The PDK used here is IHP SG13G2 with a modified .lib file: the timing, capacitance and power values were changed, while the .lef, .gds and wire RC files are unchanged. All results below are for the modified .lib, and differ from what the original PDK gives.

===== src/rtl/if_prefetch_unit.sv =====
// Instruction-fetch stage with a prefetch queue.
// Issues in-order fetch requests while queue plus in-flight requests leave room,
// buffers responses with their PCs, and hands them to ID under valid/ready.
// A redirect flushes the queue and drops responses still owed to the old stream.
module if_prefetch_unit #(
    parameter int unsigned      NBITS    = 32,
    parameter int unsigned      DEPTH    = 4,
    parameter logic [NBITS-1:0] RESET_PC = '0,
    parameter logic [NBITS-1:0] PCINC    = NBITS'(4)
) (
    input  logic                       clk,
    input  logic                       rst,
    output logic                       o_imem_req,
    output logic [NBITS-1:0]           o_imem_addr,
    input  logic                       i_imem_gnt,
    input  logic                       i_imem_rvalid,
    input  logic [NBITS-1:0]           i_imem_rdata,
    output logic                       o_inst_valid,
    output logic [NBITS-1:0]           o_inst,
    output logic [NBITS-1:0]           o_inst_pc,
    output logic [NBITS-1:0]           o_next_pc,
    input  logic                       i_id_ready,
    input  logic                       i_redirect,
    input  logic [NBITS-1:0]           i_redirect_addr,
    output logic [$clog2(DEPTH):0]     o_count,
    output logic                       o_err
);

    localparam int unsigned PW = $clog2(DEPTH);
    localparam int unsigned CW = PW + 1;
    localparam logic [CW:0] DEPTH_W = (CW+1)'(DEPTH);
    localparam logic [NBITS-1:0] ALIGN_MASK = {{(NBITS-2){1'b1}}, 2'b00};

    // Control state
    logic [NBITS-1:0] fpc_q, fpc_d;
    logic [PW-1:0]    head_q, head_d, tail_q, tail_d;
    logic [PW-1:0]    ifr_q, ifr_d, ifw_q, ifw_d;
    logic [CW-1:0]    count_q, count_d;
    logic [CW-1:0]    outst_q, outst_d;
    logic [CW-1:0]    drop_q, drop_d;
    logic             err_q, err_d;

    // Storage (not reset)
    logic [NBITS-1:0] inst_mem [DEPTH];
    logic [NBITS-1:0] pc_mem   [DEPTH];
    logic [NBITS-1:0] infl_pc  [DEPTH];

    logic [CW:0]      used;
    logic             has_credit;
    logic             grant;
    logic             rsp_ok;
    logic             push;
    logic             pop;
    logic             inst_valid;
    logic [NBITS-1:0] head_pc;

    // Handshake decode; credit uses registered occupancy only
    always_comb begin
        used       = {1'b0, count_q} + {1'b0, outst_q};
        has_credit = used < DEPTH_W;
        o_imem_req = rst & ~i_redirect & has_credit;
        grant      = o_imem_req & i_imem_gnt;
        rsp_ok     = i_imem_rvalid & (outst_q != '0);
        push       = rsp_ok & ~i_redirect & (drop_q == '0);
        inst_valid = count_q != '0;
        pop        = inst_valid & i_id_ready & ~i_redirect;
    end

    // Next-state computation for pointers, counters and fetch PC
    always_comb begin
        fpc_d   = fpc_q;
        head_d  = head_q;
        tail_d  = tail_q;
        count_d = count_q;
        drop_d  = drop_q;
        outst_d = outst_q + CW'(grant) - CW'(rsp_ok);
        ifw_d   = grant  ? ifw_q + PW'(1) : ifw_q;
        ifr_d   = rsp_ok ? ifr_q + PW'(1) : ifr_q;
        err_d   = err_q | (i_imem_rvalid & (outst_q == '0));

        if (i_redirect) begin
            // Flush: everything still owed by memory belongs to the old stream
            fpc_d   = i_redirect_addr & ALIGN_MASK;
            head_d  = tail_q;
            count_d = '0;
            drop_d  = outst_q - CW'(rsp_ok);
        end else begin
            if (grant) begin
                fpc_d = fpc_q + PCINC;
            end
            if (push) begin
                tail_d = tail_q + PW'(1);
            end
            if (pop) begin
                head_d = head_q + PW'(1);
            end
            count_d = count_q + CW'(push) - CW'(pop);
            if (rsp_ok && (drop_q != '0)) begin
                drop_d = drop_q - CW'(1);
            end
        end
    end

    // Control state registers with asynchronous active-low reset
    always_ff @(posedge clk or negedge rst) begin
        if (!rst) begin
            fpc_q   <= RESET_PC;
            head_q  <= '0;
            tail_q  <= '0;
            ifr_q   <= '0;
            ifw_q   <= '0;
            count_q <= '0;
            outst_q <= '0;
            drop_q  <= '0;
            err_q   <= 1'b0;
        end else begin
            fpc_q   <= fpc_d;
            head_q  <= head_d;
            tail_q  <= tail_d;
            ifr_q   <= ifr_d;
            ifw_q   <= ifw_d;
            count_q <= count_d;
            outst_q <= outst_d;
            drop_q  <= drop_d;
            err_q   <= err_d;
        end
    end

    // Queue and in-flight PC storage writes
    always_ff @(posedge clk) begin
        if (grant) begin
            infl_pc[ifw_q] <= fpc_q;
        end
        if (push) begin
            inst_mem[tail_q] <= i_imem_rdata;
            pc_mem[tail_q]   <= infl_pc[ifr_q];
        end
    end

    // Head presentation; zero when empty
    always_comb begin
        head_pc      = inst_valid ? pc_mem[head_q] : '0;
        o_inst_valid = inst_valid;
        o_inst       = inst_valid ? inst_mem[head_q] : '0;
        o_inst_pc    = head_pc;
        o_next_pc    = head_pc + PCINC;
        o_imem_addr  = fpc_q;
        o_count      = count_q;
        o_err        = err_q;
    end

endmodule

===== config.mk =====
export PLATFORM = ihp-sg13g2
export DESIGN_NAME = if_prefetch_unit
export DESIGN_NICKNAME = d
export VERILOG_FILES = /design/src/rtl/if_prefetch_unit.sv
export SDC_FILE = /design/constraint.sdc
export NUM_CORES = 1
export LEC_CHECK = 0
export BUFFER_PORTS_ARGS = -buffer_cell sg13g2_buf_4
export CAP_MARGIN = 30
export CORE_MARGIN = 17
export CORE_UTILIZATION = 53
export DETAILED_ROUTE_END_ITERATION = 8
export LIB_FILES = /design/modified/sg13g2_stdcell_typ_1p20V_25C.lib
export PLACE_DENSITY = 0.83
export SLEW_MARGIN = 25
export SYNTH_ARGS = -nofsm -noshare
export SYNTH_HDL_FRONTEND = slang
export SYNTH_SLANG_ARGS = --single-unit

===== constraint.sdc =====
create_clock -name clk -period 1.9 [get_ports clk]
set_input_delay 0.285 -clock clk [delete_from_list [all_inputs] [get_ports clk]]
set_output_delay 0.285 -clock clk [all_outputs]
set_load 0.05 [all_outputs]

===== ihp-sg13g2_excerpts/config.mk =====
# From ihp-sg13g2/config.mk (excerpt)
# The design's config.mk overrides what is set with ?=.
export DONT_USE_CELLS += \
sg13g2_lgcp_1 \
sg13g2_sighold \
sg13g2_slgcp_1 \
sg13g2_dfrbp_2
export IO_PLACER_V ?= Metal2
export IO_PLACER_H ?= Metal3
export CORE_MARGIN ?= 17.5
export PLACE_DENSITY ?= 0.65
export MIN_ROUTING_LAYER    ?= Metal2
export MAX_ROUTING_LAYER    ?= Metal5

===== ihp-sg13g2_excerpts/tech.lef =====
# From ihp-sg13g2/lef/sg13g2_tech.lef (excerpt)
LAYER Metal2
  TYPE ROUTING ;
  DIRECTION VERTICAL ;
  PITCH 0.48 ;
  WIDTH 0.20 ;
END Metal2
LAYER Metal3
  TYPE ROUTING ;
  DIRECTION HORIZONTAL ;
  PITCH 0.42 ;
  WIDTH 0.20 ;
END Metal3
LAYER Metal4
  TYPE ROUTING ;
  DIRECTION VERTICAL ;
  PITCH 0.48 ;
  WIDTH 0.20 ;
END Metal4
LAYER Metal5
  TYPE ROUTING ;
  DIRECTION HORIZONTAL ;
  PITCH 0.42 ;
  WIDTH 0.20 ;
END Metal5
# From ihp-sg13g2/lef/sg13g2_stdcell.lef (excerpt)
SITE CoreSite
  CLASS CORE ;
  SIZE 0.48 BY 3.78 ;
END CoreSite

===== ihp-sg13g2_excerpts/setRC.tcl =====
# From ihp-sg13g2/setRC.tcl (excerpt)
# kohm/um and pF/um, for estimates until the routed wires are extracted.
set_layer_rc -layer Metal2 -resistance 2.53519E-03 -capacitance 1.69121E-04
set_layer_rc -layer Metal3 -resistance 1.54329E-03 -capacitance 1.82832E-04
set_layer_rc -layer Metal4 -resistance 6.31424E-04 -capacitance 1.66454E-04
set_layer_rc -layer Metal5 -resistance 6.84051E-04 -capacitance 8.57431E-05
set_wire_rc -signal -resistance 2.07259E-03 -capacitance 1.73072E-04
set_wire_rc -clock -resistance 2.48603E-03 -capacitance 1.44812E-04

===== ihp-sg13g2_excerpts/modified/cells.lib =====
/* Modified .lib (not the original IHP SG13G2 values) */
/* Excerpt of the modified library that the flow read. It holds, for a selection of cell families,
   the type with the most instances after synthesis (run 1). It also covers part of the worst setup
   path after layout (run 1). Delay tables are given for some arcs of that path, cut to the rows and
   columns near its slews and loads. Where several tables fit an arc's edges, the slowest sets its
   delay; tables that set no delay on this path are left out. Further tables are examples, with
   their first few index points only. Other cells, attributes and tables are omitted. */
/* /design/modified/sg13g2_stdcell_typ_1p20V_25C.lib (modified) */
library (sg13g2_stdcell_typ_1p20V_25C) {
  delay_model : table_lookup;
  capacitive_load_unit (1,pf);
  leakage_power_unit : "1pW";
  time_unit : "1ns";
  voltage_unit : "1V";
  nom_voltage : 1.2;
  power_lut_template (POWER_7x7ds1) {
    variable_1 : input_transition_time;
    variable_2 : total_output_net_capacitance;
  }
  lu_table_template (TIMING_DELAY_7x7ds1) {
    variable_1 : input_net_transition;
    variable_2 : total_output_net_capacitance;
  }
  power_lut_template (passive_POWER_7x1ds1) {
    variable_1 : input_transition_time;
  }
  cell (sg13g2_a21oi_1) {
    area : 9.072;
    cell_leakage_power : 109.898;
    pin (Y) {
      direction : "output";
      function : "!((A1*A2)+B1)";
      timing () {
        related_pin : "A1";
        timing_sense : negative_unate;
        timing_type : combinational;
        cell_rise (TIMING_DELAY_7x7ds1) {
          index_1 ("0.0186, 0.0966, 0.174");
          index_2 ("0.001, 0.0234");
          values ( \
            "0.0769327, 0.293073", \
            "0.119142, 0.346306", \
            "0.142248, 0.391061" \
          );
        }
      }
    }
    pin (A1) {
      direction : "input";
      capacitance : 0.00277281;
      rise_capacitance : 0.00274705;
      fall_capacitance : 0.00279857;
    }
    pin (A2) {
      direction : "input";
      capacitance : 0.00280553;
      rise_capacitance : 0.00284815;
      fall_capacitance : 0.00276291;
    }
    pin (B1) {
      direction : "input";
      capacitance : 0.00264803;
      rise_capacitance : 0.0027129;
      fall_capacitance : 0.00258317;
    }
  }
  cell (sg13g2_and2_1) {
    area : 9.072;
    cell_leakage_power : 140.362;
    pin (X) {
      direction : "output";
      function : "(A*B)";
    }
    pin (A) {
      direction : "input";
      capacitance : 0.00205947;
      rise_capacitance : 0.00206094;
      fall_capacitance : 0.002058;
    }
    pin (B) {
      direction : "input";
      capacitance : 0.00205426;
      rise_capacitance : 0.0020975;
      fall_capacitance : 0.00201102;
    }
  }
  cell (sg13g2_and4_1) {
    area : 14.5152;
    pin (X) {
      direction : "output";
      function : "(A*B*C*D)";
      timing () {
        related_pin : "A";
        timing_sense : positive_unate;
        timing_type : combinational;
        cell_rise (TIMING_DELAY_7x7ds1) {
          index_1 ("0.0186, 0.0966");
          index_2 ("0.001, 0.0234");
          values ( \
            "0.147918, 0.255645", \
            "0.187018, 0.295637" \
          );
        }
      }
    }
    pin (A) {
      direction : "input";
      capacitance : 0.00191951;
      rise_capacitance : 0.00190868;
      fall_capacitance : 0.00193034;
    }
    pin (B) {
      direction : "input";
      capacitance : 0.00202159;
      rise_capacitance : 0.00204951;
      fall_capacitance : 0.00199366;
    }
    pin (C) {
      direction : "input";
      capacitance : 0.00201786;
      rise_capacitance : 0.00205333;
      fall_capacitance : 0.0019824;
    }
    pin (D) {
      direction : "input";
      capacitance : 0.00202431;
      rise_capacitance : 0.00206742;
      fall_capacitance : 0.0019812;
    }
  }
  cell (sg13g2_buf_1) {
    area : 7.2576;
    cell_leakage_power : 112.523;
    pin (X) {
      direction : "output";
      function : "A";
      internal_power () {
        related_pin : "A";
        rise_power (POWER_7x7ds1) {
          index_1 ("0.0186, 0.0966");
          index_2 ("0.001, 0.0234, 0.039");
          values ( \
            "0.00388581, 0.00416461, 0.00415745", \
            "0.00370127, 0.00392979, 0.00398202" \
          );
        }
      }
    }
    pin (A) {
      direction : "input";
      capacitance : 0.00172018;
      rise_capacitance : 0.00174247;
      fall_capacitance : 0.00169788;
    }
  }
  cell (sg13g2_buf_8) {
    area : 23.5872;
    pin (X) {
      direction : "output";
      function : "A";
      timing () {
        related_pin : "A";
        timing_sense : positive_unate;
        timing_type : combinational;
        cell_rise (TIMING_DELAY_7x7ds1) {
          index_1 ("0.174, 0.3294");
          index_2 ("0.001, 0.1872");
          values ( \
            "0.138383, 0.22728", \
            "0.179997, 0.274116" \
          );
        }
      }
    }
    pin (A) {
      direction : "input";
      capacitance : 0.00650999;
      rise_capacitance : 0.00661873;
      fall_capacitance : 0.00640127;
    }
  }
  cell (sg13g2_dfrbpq_1) {
    area : 48.9888;
    cell_leakage_power : 495.201;
    pin (Q) {
      direction : "output";
      function : "IQ";
    }
    pin (CLK) {
      direction : "input";
      capacitance : 0.00299125;
      rise_capacitance : 0.0032069;
      fall_capacitance : 0.00273967;
      internal_power () {
        rise_power (passive_POWER_7x1ds1) {
          index_1 ("0.0186, 0.0966");
          values ( \
            "0.00784323, 0.00756895" \
          );
        }
      }
    }
    pin (D) {
      direction : "input";
      capacitance : 0.00153319;
      rise_capacitance : 0.00152229;
      fall_capacitance : 0.0015441;
    }
    pin (RESET_B) {
      direction : "input";
      capacitance : 0.00549359;
      rise_capacitance : 0.00550432;
      fall_capacitance : 0.00548465;
    }
    ff (IQ,IQN) {
      clear : "RESET_B'";
      clocked_on : "CLK";
      next_state : "D";
    }
  }
  cell (sg13g2_dfrbpq_2) {
    area : 50.8032;
    pin (Q) {
      direction : "output";
      function : "IQ";
      timing () {
        related_pin : "CLK";
        timing_sense : non_unate;
        timing_type : rising_edge;
        cell_fall (TIMING_DELAY_7x7ds1) {
          index_1 ("0.0186, 0.0966");
          index_2 ("0.001, 0.0468");
          values ( \
            "0.251862, 0.346045", \
            "0.308603, 0.402678" \
          );
        }
      }
    }
    pin (CLK) {
      direction : "input";
      capacitance : 0.00300138;
      rise_capacitance : 0.0032174;
      fall_capacitance : 0.00274937;
    }
    pin (D) {
      direction : "input";
      capacitance : 0.00153714;
      rise_capacitance : 0.0015264;
      fall_capacitance : 0.0015479;
    }
    pin (RESET_B) {
      direction : "input";
      capacitance : 0.00554118;
      rise_capacitance : 0.00555237;
      fall_capacitance : 0.00553186;
    }
    ff (IQ,IQN) {
      clear : "RESET_B'";
      clocked_on : "CLK";
      next_state : "D";
    }
  }
  cell (sg13g2_inv_1) {
    area : 5.4432;
    cell_leakage_power : 42.8422;
    pin (Y) {
      direction : "output";
      function : "!(A)";
      timing () {
        related_pin : "A";
        timing_sense : negative_unate;
        timing_type : combinational;
        cell_rise (TIMING_DELAY_7x7ds1) {
          index_1 ("0.0186, 0.0966, 0.174");
          index_2 ("0.001, 0.0234, 0.039");
          values ( \
            "0.0355769, 0.146872, 0.221677", \
            "0.0689118, 0.220366, 0.298152", \
            "0.0855646, 0.278582, 0.36544" \
          );
        }
      }
    }
    pin (A) {
      direction : "input";
      capacitance : 0.0025807;
      rise_capacitance : 0.00262728;
      fall_capacitance : 0.00253414;
    }
  }
  cell (sg13g2_mux2_1) {
    area : 18.144;
    cell_leakage_power : 150.267;
    pin (X) {
      direction : "output";
      function : "(!S*A0)+(S*A1)";
      internal_power () {
        related_pin : "S";
        rise_power (POWER_7x7ds1) {
          index_1 ("0.0186, 0.0966");
          index_2 ("0.001, 0.0234");
          values ( \
            "0.00580913, 0.00605272", \
            "0.00575068, 0.00598191" \
          );
        }
      }
    }
    pin (A0) {
      direction : "input";
      capacitance : 0.00258591;
      rise_capacitance : 0.0026254;
      fall_capacitance : 0.00254641;
    }
    pin (A1) {
      direction : "input";
      capacitance : 0.00268269;
      rise_capacitance : 0.00272202;
      fall_capacitance : 0.00264336;
    }
    pin (S) {
      direction : "input";
      capacitance : 0.00469679;
      rise_capacitance : 0.00473983;
      fall_capacitance : 0.00465375;
    }
  }
  cell (sg13g2_mux4_1) {
    area : 38.1024;
    pin (X) {
      direction : "output";
      function : "(A0*(!S0*!S1))+(A1*(S0*!S1))+(A2*(!S0*S1))+(A3*(S0*S1))";
      timing () {
        related_pin : "S0";
        timing_sense : negative_unate;
        timing_type : combinational;
        when : "(A2 * !A3 * S1)";
        cell_rise (TIMING_DELAY_7x7ds1) {
          index_1 ("0.0186, 0.0966");
          index_2 ("0.001, 0.0234, 0.039");
          values ( \
            "0.18281, 0.266658, 0.313571", \
            "0.221603, 0.30579, 0.352438" \
          );
        }
      }
    }
    pin (A0) {
      direction : "input";
      capacitance : 0.00258763;
      rise_capacitance : 0.00262807;
      fall_capacitance : 0.0025472;
    }
    pin (A1) {
      direction : "input";
      capacitance : 0.00256656;
      rise_capacitance : 0.00260451;
      fall_capacitance : 0.00252861;
    }
    pin (A2) {
      direction : "input";
      capacitance : 0.00258638;
      rise_capacitance : 0.0026252;
      fall_capacitance : 0.00254755;
    }
    pin (A3) {
      direction : "input";
      capacitance : 0.00264381;
      rise_capacitance : 0.00268155;
      fall_capacitance : 0.00260606;
    }
    pin (S0) {
      direction : "input";
      capacitance : 0.00767137;
      rise_capacitance : 0.00914251;
      fall_capacitance : 0.00620022;
    }
    pin (S1) {
      direction : "input";
      capacitance : 0.00466679;
      rise_capacitance : 0.00471817;
      fall_capacitance : 0.0046154;
    }
  }
  cell (sg13g2_nand2_1) {
    area : 7.2576;
    cell_leakage_power : 57.6844;
    pin (Y) {
      direction : "output";
      function : "!(A*B)";
    }
    pin (A) {
      direction : "input";
      capacitance : 0.00242418;
      rise_capacitance : 0.00245922;
      fall_capacitance : 0.00238914;
    }
    pin (B) {
      direction : "input";
      capacitance : 0.00250162;
      rise_capacitance : 0.00260067;
      fall_capacitance : 0.00240257;
    }
  }
  cell (sg13g2_nand3_1) {
    area : 9.072;
    pin (Y) {
      direction : "output";
      function : "!(A*B*C)";
      timing () {
        related_pin : "C";
        timing_sense : negative_unate;
        timing_type : combinational;
        cell_fall (TIMING_DELAY_7x7ds1) {
          index_1 ("0.0186, 0.0966");
          index_2 ("0.001, 0.0234");
          values ( \
            "0.0577226, 0.194438", \
            "0.0837218, 0.226001" \
          );
        }
      }
    }
    pin (A) {
      direction : "input";
      capacitance : 0.00241901;
      rise_capacitance : 0.00244922;
      fall_capacitance : 0.00238879;
    }
    pin (B) {
      direction : "input";
      capacitance : 0.00252797;
      rise_capacitance : 0.00261652;
      fall_capacitance : 0.00243942;
    }
    pin (C) {
      direction : "input";
      capacitance : 0.0025025;
      rise_capacitance : 0.00260421;
      fall_capacitance : 0.0024008;
    }
  }
  cell (sg13g2_nor2_1) {
    area : 7.2576;
    cell_leakage_power : 92.8743;
    pin (Y) {
      direction : "output";
      function : "!(A+B)";
    }
    pin (A) {
      direction : "input";
      capacitance : 0.00282783;
      rise_capacitance : 0.00280133;
      fall_capacitance : 0.00285434;
    }
    pin (B) {
      direction : "input";
      capacitance : 0.00271473;
      rise_capacitance : 0.00278328;
      fall_capacitance : 0.00264617;
    }
  }
  cell (sg13g2_nor3_2) {
    area : 16.3296;
    pin (Y) {
      direction : "output";
      function : "!(A+B+C)";
      timing () {
        related_pin : "C";
        timing_sense : negative_unate;
        timing_type : combinational;
        cell_rise (TIMING_DELAY_7x7ds1) {
          index_1 ("0.0186, 0.0966, 0.174");
          index_2 ("0.001, 0.0468");
          values ( \
            "0.0703728, 0.38536", \
            "0.105682, 0.429915", \
            "0.127362, 0.476441" \
          );
        }
      }
    }
    pin (A) {
      direction : "input";
      capacitance : 0.00535651;
      rise_capacitance : 0.00529534;
      fall_capacitance : 0.00541769;
    }
    pin (B) {
      direction : "input";
      capacitance : 0.00534917;
      rise_capacitance : 0.00534764;
      fall_capacitance : 0.0053507;
    }
    pin (C) {
      direction : "input";
      capacitance : 0.00518182;
      rise_capacitance : 0.00534113;
      fall_capacitance : 0.0050225;
    }
  }
  cell (sg13g2_o21ai_1) {
    area : 9.072;
    cell_leakage_power : 150.702;
    pin (Y) {
      direction : "output";
      function : "!((A1+A2)*B1)";
      timing () {
        related_pin : "A1";
        timing_sense : negative_unate;
        timing_type : combinational;
        cell_rise (TIMING_DELAY_7x7ds1) {
          index_1 ("0.0186, 0.0966");
          index_2 ("0.001, 0.0234");
          values ( \
            "0.082215, 0.275061", \
            "0.117278, 0.314919" \
          );
        }
      }
    }
    pin (A1) {
      direction : "input";
      capacitance : 0.00279839;
      rise_capacitance : 0.00287527;
      fall_capacitance : 0.0027215;
    }
    pin (A2) {
      direction : "input";
      capacitance : 0.0027727;
      rise_capacitance : 0.00292786;
      fall_capacitance : 0.00261754;
    }
    pin (B1) {
      direction : "input";
      capacitance : 0.00266399;
      rise_capacitance : 0.00273868;
      fall_capacitance : 0.0025893;
    }
  }
  cell (sg13g2_or4_1) {
    area : 14.5152;
    cell_leakage_power : 78.1887;
    pin (X) {
      direction : "output";
      function : "(A+B+C+D)";
      timing () {
        related_pin : "A";
        timing_sense : positive_unate;
        timing_type : combinational;
        cell_rise (TIMING_DELAY_7x7ds1) {
          index_1 ("0.0186, 0.0966, 0.174");
          index_2 ("0.001, 0.0234");
          values ( \
            "0.10808, 0.219506", \
            "0.177008, 0.288189", \
            "0.224638, 0.337795" \
          );
        }
      }
    }
    pin (A) {
      direction : "input";
      capacitance : 0.00225143;
      rise_capacitance : 0.00226289;
      fall_capacitance : 0.00223997;
    }
    pin (B) {
      direction : "input";
      capacitance : 0.00217252;
      rise_capacitance : 0.00220306;
      fall_capacitance : 0.00214199;
    }
    pin (C) {
      direction : "input";
      capacitance : 0.00214402;
      rise_capacitance : 0.00218837;
      fall_capacitance : 0.00209968;
    }
    pin (D) {
      direction : "input";
      capacitance : 0.00207259;
      rise_capacitance : 0.00216332;
      fall_capacitance : 0.00198187;
    }
  }
  cell (sg13g2_tiehi) {
    area : 7.2576;
    cell_leakage_power : 75.4859;
    pin (L_HI) {
      direction : "output";
      function : "1";
    }
  }
  cell (sg13g2_xnor2_1) {
    area : 14.5152;
    cell_leakage_power : 122.703;
    pin (Y) {
      direction : "output";
      function : "!(A^B)";
    }
    pin (A) {
      direction : "input";
      capacitance : 0.00444121;
      rise_capacitance : 0.00446743;
      fall_capacitance : 0.00441499;
    }
    pin (B) {
      direction : "input";
      capacitance : 0.00401976;
      rise_capacitance : 0.00403659;
      fall_capacitance : 0.00400294;
    }
  }
  cell (sg13g2_xor2_1) {
    area : 14.5152;
    pin (X) {
      direction : "output";
      function : "(A^B)";
      timing () {
        related_pin : "B";
        timing_sense : positive_unate;
        timing_type : combinational;
        when : "!A";
        cell_rise (TIMING_DELAY_7x7ds1) {
          index_1 ("0.0966, 0.174, 0.3294");
          index_2 ("0.001, 0.0234, 0.039");
          values ( \
            "0.162449, 0.362359, 0.499482", \
            "0.195026, 0.395052, 0.532158", \
            "0.243123, 0.44364, 0.581074" \
          );
        }
      }
    }
    pin (A) {
      direction : "input";
      capacitance : 0.00453876;
      rise_capacitance : 0.00459278;
      fall_capacitance : 0.00448474;
    }
    pin (B) {
      direction : "input";
      capacitance : 0.00405713;
      rise_capacitance : 0.00412125;
      fall_capacitance : 0.00399302;
    }
  }
}

(results with the modified .lib)
# After elaboration in Yosys (flattened, before gate mapping)
# Memories as Yosys holds them, arrays and structs flattened.
# Index checks and enable logic that the tools add are counted.
dict set report op_classes {
  n_addsub 13
  mux 13
  bitwise 11
  magnitude_cmp 1
  n_reduce_logical 10
}
# operator count
set op_table {}
lappend op_table {{2-to-1 mux 32 bit} 4}
lappend op_table {{adder 32 x 3 -> 32 bit, second input constant} 2}
lappend op_table {{bitwise AND 1 bit} 9}
lappend op_table {{2-to-1 mux 3 bit} 3}
lappend op_table {{nonzero test 3 bit} 3}
lappend op_table {{subtractor 3 x 1 -> 3 bit} 3}
lappend op_table {{adder 2 x 1 -> 2 bit, second input constant} 4}
lappend op_table {{adder 3 x 1 -> 3 bit} 2}
lappend op_table {{zero test 3 bit} 2}
lappend op_table {{nonzero test 2 bit} 3}
lappend op_table {{adder 3 x 3 -> 4 bit} 1}
lappend op_table {{less-than comparator 4 x 3 -> 1 bit, second input constant} 1}
lappend op_table {{2-to-1 mux 1 bit} 4}
lappend op_table {{2-to-1 mux 2 bit} 2}
lappend op_table {{subtractor 3 x 1 -> 3 bit, second input constant} 1}
lappend op_table {{AND reduction 2 bit} 1}
lappend op_table {{logical AND 1 bit} 1}
lappend op_table {{NOT 1 bit} 1}
lappend op_table {{bitwise OR 1 bit} 1}
dict set report totals {
  out_inout_bits 134
  reg_bits 50
  ramBits 384
  elab_cells 60
  input_bits 70
  memories 3
}
# memory depth word_bits rd rd_ports_with_merged_regs wr line
set mem_list {}
lappend mem_list {infl_pc 4 32 1 0 1 46} ;# logic [NBITS-1:0] infl_pc [DEPTH];
lappend mem_list {inst_mem 4 32 1 0 1 44} ;# logic [NBITS-1:0] inst_mem [DEPTH];
lappend mem_list {pc_mem 4 32 1 0 1 45} ;# logic [NBITS-1:0] pc_mem [DEPTH];

# Logic depth before layout (Yosys ltp)
# Gate-level depths: netlist (run 1).
dict set report logic_depth {
  depth_word 7
  depth_mapped 11
  mapped_depth_nobuf 7
}

# Least setup slack after synthesis (run 1)
# No wires, ideal clock.
dict set report synth_path {
  path_kind {flip-flop to output port}
  startpoint {register head_q[1]}
  endpoint {output o_next_pc[23]}
  path_stages_with_launch 8
  path_buffers 4
  arrival_ps 2925
  setup_slack_ps -1310
  cell_sequence {dfrbpq_1 > buf_8 > buf_8 > buf_8 > buf_2 > a21oi_1 > a221oi_1 > xor2_1}
}
dict set report synth_via {
  elab_chain_len 3
}
# element line
set synth_lines {}
lappend synth_lines {{from (decl)} 36} ;# logic [PW-1:0] head_q, head_d, tail_q, tail_d;
lappend synth_lines {{from (signal assigned)} 108} ;# head_q <= '0;
lappend synth_lines {{from (signal assigned)} 118} ;# head_q <= head_d;
lappend synth_lines {{memory read (4 x 32 bit)} --}
lappend synth_lines {{2-to-1 mux 32 bit} 142} ;# head_pc = inst_valid ? pc_mem[head_q] : '0;
lappend synth_lines {{via o_inst_pc[23]} 20} ;# output logic [NBITS-1:0] o_inst_pc,
lappend synth_lines {{adder 32 x 3 -> 32 bit} 146} ;# o_next_pc = head_pc + PCINC;
lappend synth_lines {{to (decl)} 21} ;# output logic [NBITS-1:0] o_next_pc,
# The timed path passes the listed nets, and every way through them passes these cells.

# Worst setup path in the final report (run 1)
dict set report layout_path {
  startpoint {register head_q[0]}
  endpoint {output o_next_pc[23]}
}
dict set report layout_via {
  elab_chain_len 3
}
# element line
set layout_lines {}
lappend layout_lines {{memory read (4 x 32 bit)} --}
lappend layout_lines {{2-to-1 mux 32 bit} 142}
lappend layout_lines {{adder 32 x 3 -> 32 bit} 146}
# No other way between the ends.

# The excerpt's cells in the synthesized netlist (run 1)
# cell_type count total_area_um2
set synth_cells_by_type {}
lappend synth_cells_by_type {dfrbpq_1 416 20379.3}
lappend synth_cells_by_type {mux2_1 373 6767.7}
lappend synth_cells_by_type {buf_1 117 849.1}
lappend synth_cells_by_type {mux4_1 93 3543.5}
lappend synth_cells_by_type {and2_1 77 698.5}
lappend synth_cells_by_type {nand2_1 63 457.2}
lappend synth_cells_by_type {o21ai_1 50 453.6}
lappend synth_cells_by_type {nor2_1 43 312.1}
lappend synth_cells_by_type {nand3_1 37 335.7}
lappend synth_cells_by_type {xnor2_1 30 435.5}
lappend synth_cells_by_type {inv_1 26 141.5}
lappend synth_cells_by_type {xor2_1 13 188.7}
lappend synth_cells_by_type {a21oi_1 13 117.9}
lappend synth_cells_by_type {and4_1 10 145.2}
lappend synth_cells_by_type {buf_8 5 117.9}
lappend synth_cells_by_type {or4_1 2 29.0}
lappend synth_cells_by_type {tiehi 1 7.3}
lappend synth_cells_by_type {{other types (21)} 187 2080.9}
lappend synth_cells_by_type {{all cells} 1556 37060.7}

# Cell delays on the worst setup path of the routed design (run 1)
# With extracted wires. A load is pins plus wire; the timer also models wire resistance, so a delay can differ from the table's value at that load.
dict set report layout_launch {
  path_kind {flip-flop to output port}
  launch_clock_arrival_ns 0.3625
}
# cell_type arc edges input_wire_delay_ns input_transition_ns fanout load_pF cell_delay_ns t_out_ns
set layout_arcs {}
lappend layout_arcs {dfrbpq_2 {CLK to Q} {rise to fall} 0.0000 0.0317 5 0.0418 0.3445 0.7070}
lappend layout_arcs {buf_8 {A to X} {fall to fall} 0.0013 0.1161 4 0.0264 0.1352 0.8434}
lappend layout_arcs {buf_1 {A to X} {fall to fall} 0.0005 0.0332 1 0.0108 0.0970 0.9410}
lappend layout_arcs {mux4_1 {S0 to X} {fall to rise} 0.0001 0.0493 2 0.0161 0.2544 1.1955}
lappend layout_arcs {and4_1 {A to X} {rise to rise} 0.0000 0.0878 2 0.0169 0.2595 1.4551}
lappend layout_arcs {and2_2 {B to X} {rise to rise} 0.0004 0.1190 2 0.0139 0.1941 1.6495}
lappend layout_arcs {nand3_1 {C to Y} {rise to fall} 0.0003 0.0609 1 0.0027 0.0822 1.7319}
lappend layout_arcs {buf_2 {A to X} {fall to fall} 0.0000 0.0552 3 0.0228 0.1255 1.8575}
lappend layout_arcs {buf_1 {A to X} {fall to fall} 0.0006 0.0554 1 0.0089 0.1028 1.9609}
lappend layout_arcs {nor3_2 {C to Y} {fall to rise} 0.0001 0.0436 1 0.0102 0.1453 2.1064}
lappend layout_arcs {xor2_1 {B to X} {rise to rise} 0.0001 0.1583 1 0.0207 0.3642 2.4706}
lappend layout_arcs {buf_8 {A to X} {rise to rise} 0.0005 0.2979 1 0.0562 0.1988 2.6700}
dict set report layout_path_end {
  arrival_ns 2.6709
  t_required_ns 1.6150
  setup_slack_ns -1.0559
}

(results with the modified .lib)
==> results.yml, run 1 <==
place:
  dp_hpwl_mm: 55.9
  placed_cells: 2326
  port_buffers: 195
  place.gp.congestion: 0.552
synth:
  yosys-top-cells-area: "dfrbpq_1 (55%), mux2_1 (18%), mux4_1 (9.6%)"
  synth-seq-cells: 416
  yosys.area.top_type: "dfrbpq_1"
  syn-cell-area_um2: 37100
  syn-mean-instance-area_um2: 23.8
  yosysUniqueCellTypes: 38
  yosysTopAreaCellShare_pct: 55.0
  seq_area_frac_synth_pct: 55.0
  ys.flop_type: "dfrbpq_1"
  syn-instance-count: 1556
  yosysWarnings: 1
critical_path:
  crit_path_end_kind: "output port"
  worstSetupStartpoint: "head_q[0]$_DFFE_PN0P_"
  cp_data_required_time_ns: 1.62
  regToRegStartpoint: "o_count[1]$_DFF_PN0_"
  worstSetupStartpointType: "register"
  critPathKind: "register to output port"
  crit_arrival_ns: 2.67
  path_max_fanout: 5
power:
  p_per_area_nw_per_um2: 556
  leakage_uw: 1.93
  p_switching_uw: 8440
  p_seq_share_pct: 47.9
  pwr-share-comb_pct: 32.3
  p_sw_share_pct: 30.1
  clockPowerShare_pct: 19.9
  ir_worst_vdd_mv: 12.7
  p_int_uw: 19600
grt:
  grt_most_used_layer: "Metal2"
  grt_usage_pct: 10.9
  grt_overflow: 0
  grt_antenna_before_repair: 0
  use_metal4_pct: 0.234
  grt_util_metal3_pct: 16.4
  grt_start_max_net_pins: 9
  metal2_usage_pct: 28.0
  grt_pass1_vias: 15375
  grt_pass1_wl_mm: 115
clocking:
  clk-insertion-delay-late_ns: 0.38
  cts_buffers: 61
  cts_tree: "done"
  postCtsHoldBufs: 0
  cts-root-buf: "buf_8"
  cts.sinks: 416
  cts_max_level: 3
  cts_buffer_depth: 3
  clk_pin_slew_worst_paths_ns: 0.03
detailed_routing:
  post_drt_via_cell_ratio: 6.12
  drt-metal2-wl_mm: 47.0
  first_pass_iters: 5
  route.metal4.wl_mm: 3.55
  wl_mm: 83.2
  routed-wl-metal3_mm: 32.6
  wl_per_cell_um: 34.0
  vias: 15003
  first_iter_violations: 1064
  ant_nets: 0
  drt_drc_violations_left: 0
timing:
  hold_ws_ns: 0.104
  fin_ws_ns: -1.06
  final.min_clock_period_ns: 2.96
  setup_violations: 226
  rsz0062_at_grt: "yes"
  finalCritPeriodShare_pct: 156
  final_hold_viol_count: 0
  worst_pin_slew_ns: 0.406
  max_freq_mhz: 338
  drv_fanout: 0
  relSlewSlack_pct: 83.8
  finalClockSkew_ns: 0.0136
  slew_violations: 0
die:
  die_height_um: 298
  tap_cells: 0
  core_um2: 68900
  dieArea_um2: 89100
  die_w_um: 298
  rows: 69
  initial_utilization_pct: 53.8
  ios: 204
status:
  status: "finished with violations"
  violations: "negative setup slack"
cells_and_area:
  final_util_pct: 73.3
  drive_above_1_share_pct: 22.6
  num_antenna_cells: 0
  fin_cells: 2450
  area_growth_pct: 36.1
  fin_nets: 2518
worst_hold_path:
  hp-class: "input pin to register"
  hold_start: "i_redirect_addr[22]"
run:
  maxCapViolations: 0
==> worst max-delay path, cell delays in order, from the launching register on <==
cell and delay [ns]:
dfrbpq_2 0.34, buf_8 0.14, buf_1 0.10, mux4_1 0.25
and4_1 0.26, and2_2 0.19, nand3_1 0.08, buf_2 0.13
buf_1 0.10, nor3_2 0.15, xor2_1 0.36, buf_8 0.20
==> cells in the mapped netlist, types with 4 or more instances <==
| cell type | number |
|---|---|
| nand3_1 | 37 |
| buf_4 | 22 |
| xor2_1 | 13 |
| nand4_1 | 19 |
| xnor2_1 | 30 |
| nor3_1 | 13 |
| nor2_1 | 43 |
| mux4_1 | 93 |
| inv_1 | 26 |
| o21ai_1 | 50 |
| buf_2 | 71 |
| a22oi_1 | 7 |
| nand3b_1 | 7 |
| dfrbpq_1 | 416 |
| nand2b_1 | 10 |
| mux2_1 | 373 |
| and3_1 | 7 |
| a221oi_1 | 4 |
| nor2b_1 | 7 |
| and2_1 | 77 |
| nand2_1 | 63 |
| a21oi_1 | 13 |
| buf_1 | 117 |
| buf_8 | 5 |
| and4_1 | 10 |
==> sequential cells by signal, indices dropped and copies added (netlist names) <==
register     count
drop_q           3
head_q           2
ifr_q            2
ifw_q            2
infl_pc        120
inst_mem       128
o_count          3
o_err            1
o_imem_addr     30
outst_q          3
pc_mem         120
tail_q           2
==> final timing paths <==
path	end	slack, ns	depth (start not counted)
worst max-delay path	o_next_pc[23]	-1.06	11
worst min-delay path	o_imem_addr[22]$_DFFE_PN0P_	0.10	3
worst max register to register	infl_pc[3][30]$_DFFE_PP_	-0.17	8
worst min register to register	infl_pc[2][19]$_DFFE_PP_	0.41	2
max in group asynchronous	o_imem_addr[11]$_DFFE_PN0P_	0.52	5
min in group asynchronous	o_imem_addr[20]$_DFFE_PN0P_	0.29	2
==> cell usage in the layout, fill, tap and decap left out, drive strengths merged, types with 2 or more instances in the layout <==
master,n
and4,10
o21ai,50
nand2,63
or4,2
xnor2,30
a21o,2
mux4,93
and3,9
nor2b,7
tiehi,368
a221oi,4
nor3,13
and2,77
nor4,6
inv,28
buf,739
nand3b,7
dfrbpq,416
a22oi,7
nand4,19
a21oi,13
nand3,37
xor2,13
mux2,373
tielo,6
nand2b,10
nor2,46
==> repair_timing <==
item,4_1_cts,5_1_grt
pin swaps,37,71
gates resized for setup,198,250
setup buffers,27,50
endpoints found under the setup margin,453,495
endpoints found under the hold margin,0,0
==> per-stage QoR <==
stage	setup slack [ns]	area, um^2	power, uW	TNS, ns
6_report	-1.06	50500	28000	-38.45
5_1_grt	-1.19	50500	29200	-74.50
4_1_cts	-0.900	48200	26800	-57.64
3_5_place_dp	-0.632	43900	20500	-73.49
3_3_place_gp	-0.610	43900	20100	-42.41
2_1_floorplan	-1.17	40200	18000	-7.63
==> logic make-up (layout without fill, tap and decap cells) <==
family                 Yosys count  count (layout)  share of synthesized area, %
multiplexers                   466             466                          27.8
flip-flops                     416             416                          55.0
AND/OR/NAND/NOR                308             308                          7.59
buffers and inverters          245             767                          5.90
AO/OA/AOI/OAI                   76              76                          1.97
XOR/XNOR                        43              43                          1.68
other                            2             374                        0.0392
==> power groups by stage <==
stage | registers, uW | clock network, uW | logic, uW
2_1_floorplan | 12800 | 0 | 5220
3_3_place_gp | 13200 | 0 | 6950
3_5_place_dp | 13300 | 0 | 7200
4_1_cts | 13300 | 5530 | 7980
5_1_grt | 13700 | 5870 | 9670
6_report | 13400 | 5570 | 9050
==> layout make-up <==
type / count / area, um^2
Inverter: 28 / 196
Sequential cell: 416 / 20400
Fill cell: 2466 / 18400
Timing Repair Buffer: 674 / 9670
Clock buffer: 65 / 2750
Multi-Input combinational cell: 893 / 14700
Tie cell: 374 / 2710
==> metal layers <==
| layer | up-vias | share of wire (%) |
|---|---|---|
| Metal2 | 7230 | 56 |
| Metal3 | 448 | 39 |
| Metal4 | 6 | 4.3 |
| Metal5 | - | 0.061 |
| Metal1 | 7319 | - |
Note: power is estimated with default switching activity, not from simulation.
==> inputs of run 2 (changes only) <==
CORE_ASPECT_RATIO = 1.4   (was unset)
(results with the modified .lib)
==> run 2 against run 1 <==
Compared with the run above:
- the flow still finishes with violations (negative setup slack)
- setup slack gained 0.13 ns
- critical path depth down 1
- non-clock buffer count down 5
- wire length increased by 0.17%
- hold slack improved by 0.059 ns
- utilization is 0.14 points higher
- clock power is 4.7% higher
- die area up 0.29%
- cell count down 0.20%
- fmax rose by 4.8%
- critical endpoint is now o_next_pc[24]
==> results.yml, run 2 (synthesis gave the netlist of run 1 again) <==
die:
  die_height_um: 347
  die_w_um: 257
  dieArea_um2: 89300
  core_um2: 69200
  initial_utilization_pct: 53.6
  ios: 204
  rows: 82
  tap_cells: 0
detailed_routing:
  wl_per_cell_um: 34.1
  route.metal4.wl_mm: 4.41
  routed-wl-metal3_mm: 30.9
  drt-metal2-wl_mm: 48.0
  ant_nets: 0
  drt_drc_violations_left: 0
  first_iter_violations: 875
  post_drt_via_cell_ratio: 6.14
  vias: 15019
  first_pass_iters: 5
  wl_mm: 83.3
critical_path:
  critPathKind: "register to output port"
  worstSetupStartpointType: "register"
  cp_data_required_time_ns: 1.62
  crit_top_cell: "buf_8"
  crit_path_end_kind: "output port"
  slowest_delay_ns: 0.38
  worst_path_max_delay_cell: "dfrbpq_2"
  path_max_fanout: 6
  crit_arrival_ns: 2.54
  path_cells: "buf_8, mux4_1, and4_1, and2_2, nand3_1, buf_8, buf_8, nor3_2, xor2_1, buf_8"
cells_and_area:
  final_util_pct: 73.4
  multi_input_area_um2: 14700
  nFillCells: 2423
  largest_register: "inst_mem"
  layout_common_cells: "dfrbpq_1 (394), mux2_1 (369), tiehi (368)"
  reg.largest.list: "inst_mem: 128 flops, infl_pc: 120 flops, pc_mem: 120 flops"
  seq_area_um2: 20400
  drive_above_1_share_pct: 24.2
  largest_reg_flops: 128
  num_antenna_cells: 0
  fin_cells: 2445
  fin_nets: 2513
  area_growth_pct: 37.0
  final_common_cell: "dfrbpq_1"
grt:
  grt_pass1_wl_mm: 113
  grt_overflow: 0
  grt_antenna_before_repair: 0
  grt_start_max_net_pins: 9
  grt_pass1_vias: 14980
  grt_usage_pct: 10.7
status:
  violations: "negative setup slack"
  status: "finished with violations"
worst_hold_path:
  hp-class: "input pin to register"
power:
  ir_worst_vdd_mv: 12.8
  p_per_area_nw_per_um2: 557
  leakage_uw: 1.94
timing:
  hold_ws_ns: 0.163
  slew_violations: 0
  setup_tns_ns: -33.71
  final.min_clock_period_ns: 2.82
  fin_ws_ns: -0.922
  finalClockSkew_ns: 0.0132
  worst_pin_slew_ns: 0.347
  drv_fanout: 0
  final_hold_viol_count: 0
  max_freq_mhz: 354
  rsz0062_at_grt: "yes"
  relSlewSlack_pct: 86.2
  finalCritPeriodShare_pct: 149
  setup_violations: 169
clocking:
  cts_buffers: 61
  cts_tree: "done"
  clk-insertion-delay-late_ns: 0.33
  clk_pin_slew_worst_paths_ns: 0.03
  postCtsHoldBufs: 0
  cts.sinks: 416
  cts_max_level: 3
  cts_buffer_depth: 3
  cts-root-buf: "buf_16"
place:
  port_buffers: 195
  placed_cells: 2300
  place.gp.congestion: 0.541
  dp_hpwl_mm: 55.9
run:
  maxCapViolations: 0
run 2: changes by cell type in the layout (fill, tap and decap cells not counted), moves of 4 or more:
cell / previous run / this run
nor2_2: 20 / 24
nor2_1: 26 / 22
buf_8: 144 / 159
buf_4: 140 / 132
buf_2: 79 / 99
buf_1: 283 / 248
run 2: routing by layer:
metal   GRT usage (%)  share of wire, %
Metal2           28.6                58
Metal3           14.9                37
Metal4          0.480               5.3
Metal5              0            0.0048
run 2: final timing paths:
| check | startpoint | end | slack (ns) | cells past startpoint |
|---|---|---|---|---|
| setup / recovery | head_q[0]$_DFFE_PN0P_ | o_next_pc[24] | -0.92 | 10 |
| hold / removal | i_redirect_addr[22] | o_imem_addr[22]$_DFFE_PN0P_ | 0.16 | 3 |
| setup reg to reg | o_count[0]$_DFF_PN0_ | o_imem_addr[27]$_DFFE_PN0P_ | -0.12 | 10 |
| hold reg to reg | infl_pc[2][26]$_DFFE_PP_ | infl_pc[2][26]$_DFFE_PP_ | 0.41 | 2 |
| max in group asynchronous | rst | o_imem_addr[11]$_DFFE_PN0P_ | 0.71 | 4 |
| min in group asynchronous | rst | o_imem_addr[28]$_DFFE_PN0P_ | 0.52 | 2 |
run 2: final cells by class:
cell class / instances / area share [%]
clock buffer: 65 / 5.81
inverter: 28 / 0.382
multi-input combinational: 893 / 29.0
sequential: 416 / 40.2
tie: 374 / 5.34
timing repair buffer: 669 / 19.2
run 2: worst max-delay path: cells and delay by family, from the launching register on:
kind	cells	cell delay, ns
and+or+nand+nor	4	0.74
DFF	1	0.38
buffers and inverters	4	0.55
muxes	1	0.21
xor gates and xnor gates	1	0.33
run 2: per-stage QoR:
stage / setup WS, ns / total power [uW] / instance area (um^2)
finish: -0.922 / 28300 / 50800
global route: -1.10 / 29500 / 50800
CTS: -0.762 / 27100 / 48400
detailed placement: -0.501 / 20500 / 43700
global placement: -0.454 / 20100 / 43700
floorplan: -1.17 / 18000 / 40200
run 2: timing repair:
action                     in CTS  in global routing
setup endpoints to repair     385                454
gates resized for setup       203                282
pin swaps                      44                 76
setup buffers                  40                 60
run 2: where the power goes:
| part | switching [uW] | internal, uW |
|---|---|---|
| Clock | 2450 | 3380 |
| Sequential | 1460 | 11900 |
| Combinational | 4470 | 4600 |
| Total | 8390 | 19900 |
==> inputs of run 3 (changes only) <==
SETUP_SLACK_MARGIN = 0.3   (was unset)
(results with the modified .lib)
==> run 3 against run 2 <==
Compared with the run above:
- the run still ends with negative setup slack unresolved
- die area stayed put
- fmax decreased by 2.6%
- clock power up 2%
- count of clock-buffer cells in the layout did not move
- clock skew fell by 0.00064 ns
- global-route usage up 0.38 points
- cell area rose by 5.6%
- sequential share of layout area decreased by 2.1 points
- setup slack got worse by 0.076 ns
- sequential cell count did not move
- critical path depth unchanged
- highest routed layer unchanged
- via count is 6.3% higher
==> results.yml, run 3 (synthesis gave the netlist of run 1 again) <==
status:
  status: "finished with violations"
  violations: "negative setup slack"
critical_path:
  path_cells: "buf_8, mux4_1, and3_1, nand4_1, buf_2, buf_1, nor2_2, nand4_1, xnor2_1, buf_8"
  slowest_delay_ns: 0.42
  cp_data_required_time_ns: 1.62
  critPathKind: "register to output port"
  crit_arrival_ns: 2.61
  worst_path_max_delay_cell: "xnor2_1"
  ff2ff_setup_slack_ns: -0.27
  regToRegStartpoint: "o_count[1]$_DFF_PN0_"
  crit_path_end_kind: "output port"
  worstSetupStartpointType: "register"
  r2r-end: "infl_pc[0][27]$_DFFE_PP_"
  r2r_cells: 12
  path_max_fanout: 6
timing:
  relSlewSlack_pct: 85.5
  fin_ws_ns: -0.998
  worst_pin_slew_ns: 0.363
  slew_violations: 0
  max_freq_mhz: 345
  setup_violations: 242
  final.min_clock_period_ns: 2.90
  finalClockSkew_ns: 0.0126
  finalCritPeriodShare_pct: 153
  final_hold_viol_count: 0
  drv_fanout: 0
  rsz0062_at_grt: "yes"
cells_and_area:
  largest_register: "inst_mem"
  final_common_cell: "dfrbpq_1"
  num_antenna_cells: 0
  drive_above_1_share_pct: 26.8
  fin_nets: 2554
  layout_common_cells: "dfrbpq_1 (395), tiehi (368), mux2_1 (367)"
  largest_reg_flops: 128
  area_growth_pct: 44.7
  design_area_um2: 53600
  reg.largest.list: "inst_mem: 128 flops, infl_pc: 120 flops, pc_mem: 120 flops"
die:
  die_height_um: 347
  initial_utilization_pct: 53.6
  tap_cells: 0
  core_um2: 69200
  die_w_um: 257
  ios: 204
  rows: 82
  dieArea_um2: 89300
detailed_routing:
  first_pass_iters: 7
  first_iter_violations: 1094
  post_drt_via_cell_ratio: 6.42
  wl_mm: 92.9
  wl_per_cell_um: 37.4
  ant_nets: 0
  vias: 15962
  drt_drc_violations_left: 0
power:
  p_switching_uw: 8890
  p_sw_share_pct: 30.7
  pwr-share-comb_pct: 33.1
  ir_worst_vdd_mv: 9.01
  p_per_area_nw_per_um2: 540
  leakage_uw: 1.84
  p_seq_share_pct: 46.5
  clockPowerShare_pct: 20.5
  p_int_uw: 20100
place:
  dpl_cell_area_um2: 43800
  pre_cts_slack_ns: -0.554
  place.gp.congestion: 0.539
  dp_hpwl_mm: 53.6
  port_buffers: 195
clocking:
  clk_pin_slew_worst_paths_ns: 0.03
  postCtsHoldBufs: 0
  cts-root-buf: "buf_16"
  cts_buffer_depth: 3
  cts_buffers: 61
  cts_tree: "done"
  clk-insertion-delay-late_ns: 0.33
  cts_max_level: 3
  cts.sinks: 416
worst_hold_path:
  hp-class: "input pin to register"
  whs_endpoint: "o_imem_addr[14]$_DFFE_PN0P_"
  hold_start: "i_redirect_addr[14]"
  hold_depth: 3
grt:
  grt_usage_pct: 11.1
  grt_antenna_before_repair: 0
  grt_overflow: 0
  grt_pass1_wl_mm: 117
  grt_start_max_net_pins: 9
  grt_pass1_vias: 15432
run:
  maxCapViolations: 0
==> run 3: worst max-delay path by stage <==
stage,start,to,slack [ns],cells after the start
finish,head_q[0]$_DFFE_PN0P_,o_next_pc[20],-1.0,10
global route,head_q[1]$_DFFE_PN0P_,o_next_pc[28],-1.12,10
CTS,head_q[0]$_DFFE_PN0P_,o_next_pc[30],-0.78,9
detailed placement,head_q[0]$_DFFE_PN0P_,o_next_pc[24],-0.55,9
global placement,head_q[0]$_DFFE_PN0P_,o_next_pc[29],-0.50,11
floorplan,head_q[1]$_DFFE_PN0P_,o_next_pc[23],-1.17,8
==> run 3: cell type report <==
class                      count  area [um^2]
clock buffer                  65         2950
fill                        2095        15600
inverter                      28          214
multi-input combinational    893        14800
sequential                   416        20400
tie                          374         2710
timing repair buffer         710        12500
==> run 3: routing by layer <==
metal | track usage (%) | vias up | wire length, um
Metal5 | 0 | - | 9
Metal4 | 0.353 | 4 | 6710
Metal1 | - | 7383 | -
Metal2 | 29.6 | 7806 | 52300
Metal3 | 15.6 | 769 | 34000
==> run 3: critical path: cells and delay by family (launching register included) <==
| kind | cells | cell delay (ns) |
|---|---|---|
| simple gates | 4 | 0.69 |
| buf+inv | 4 | 0.60 |
| xor+xnor | 1 | 0.42 |
| flops | 1 | 0.35 |
| mux | 1 | 0.22 |
==> run 3: repair_timing <==
| item | CTS | global route |
|---|---|---|
| gates resized for setup | 360 | 292 |
| endpoints found under the setup margin | 496 | 501 |
| setup buffers | 70 | 67 |
| cloned | 0 | 0 |
| pin swaps | 71 | 58 |
==> run 3: stage by stage <==
step	total power, uW	TNS (ns)	cells	utilization [%]	hold slack, ns
detailed placement	20500	-45.96	2284	63.3	0.400
global route	30100	-82.82	2486	77.5	0.125
floorplan	18400	-7.93	1928	-	0.373
global placement	20100	-34.17	2284	63.3	0.390
finish	29000	-53.53	2486	77.5	0.170
CTS	27400	-26.10	2419	72.4	0.126
==> run 3: power by group through the flow <==
stage,registers [uW],logic [uW],clock network [uW]
finish,13500,9580,5940
CTS,13200,8320,5830
floorplan,12800,5530,0
global placement,13100,6980,0
detailed placement,13300,7220,0
global route,13700,10200,6230
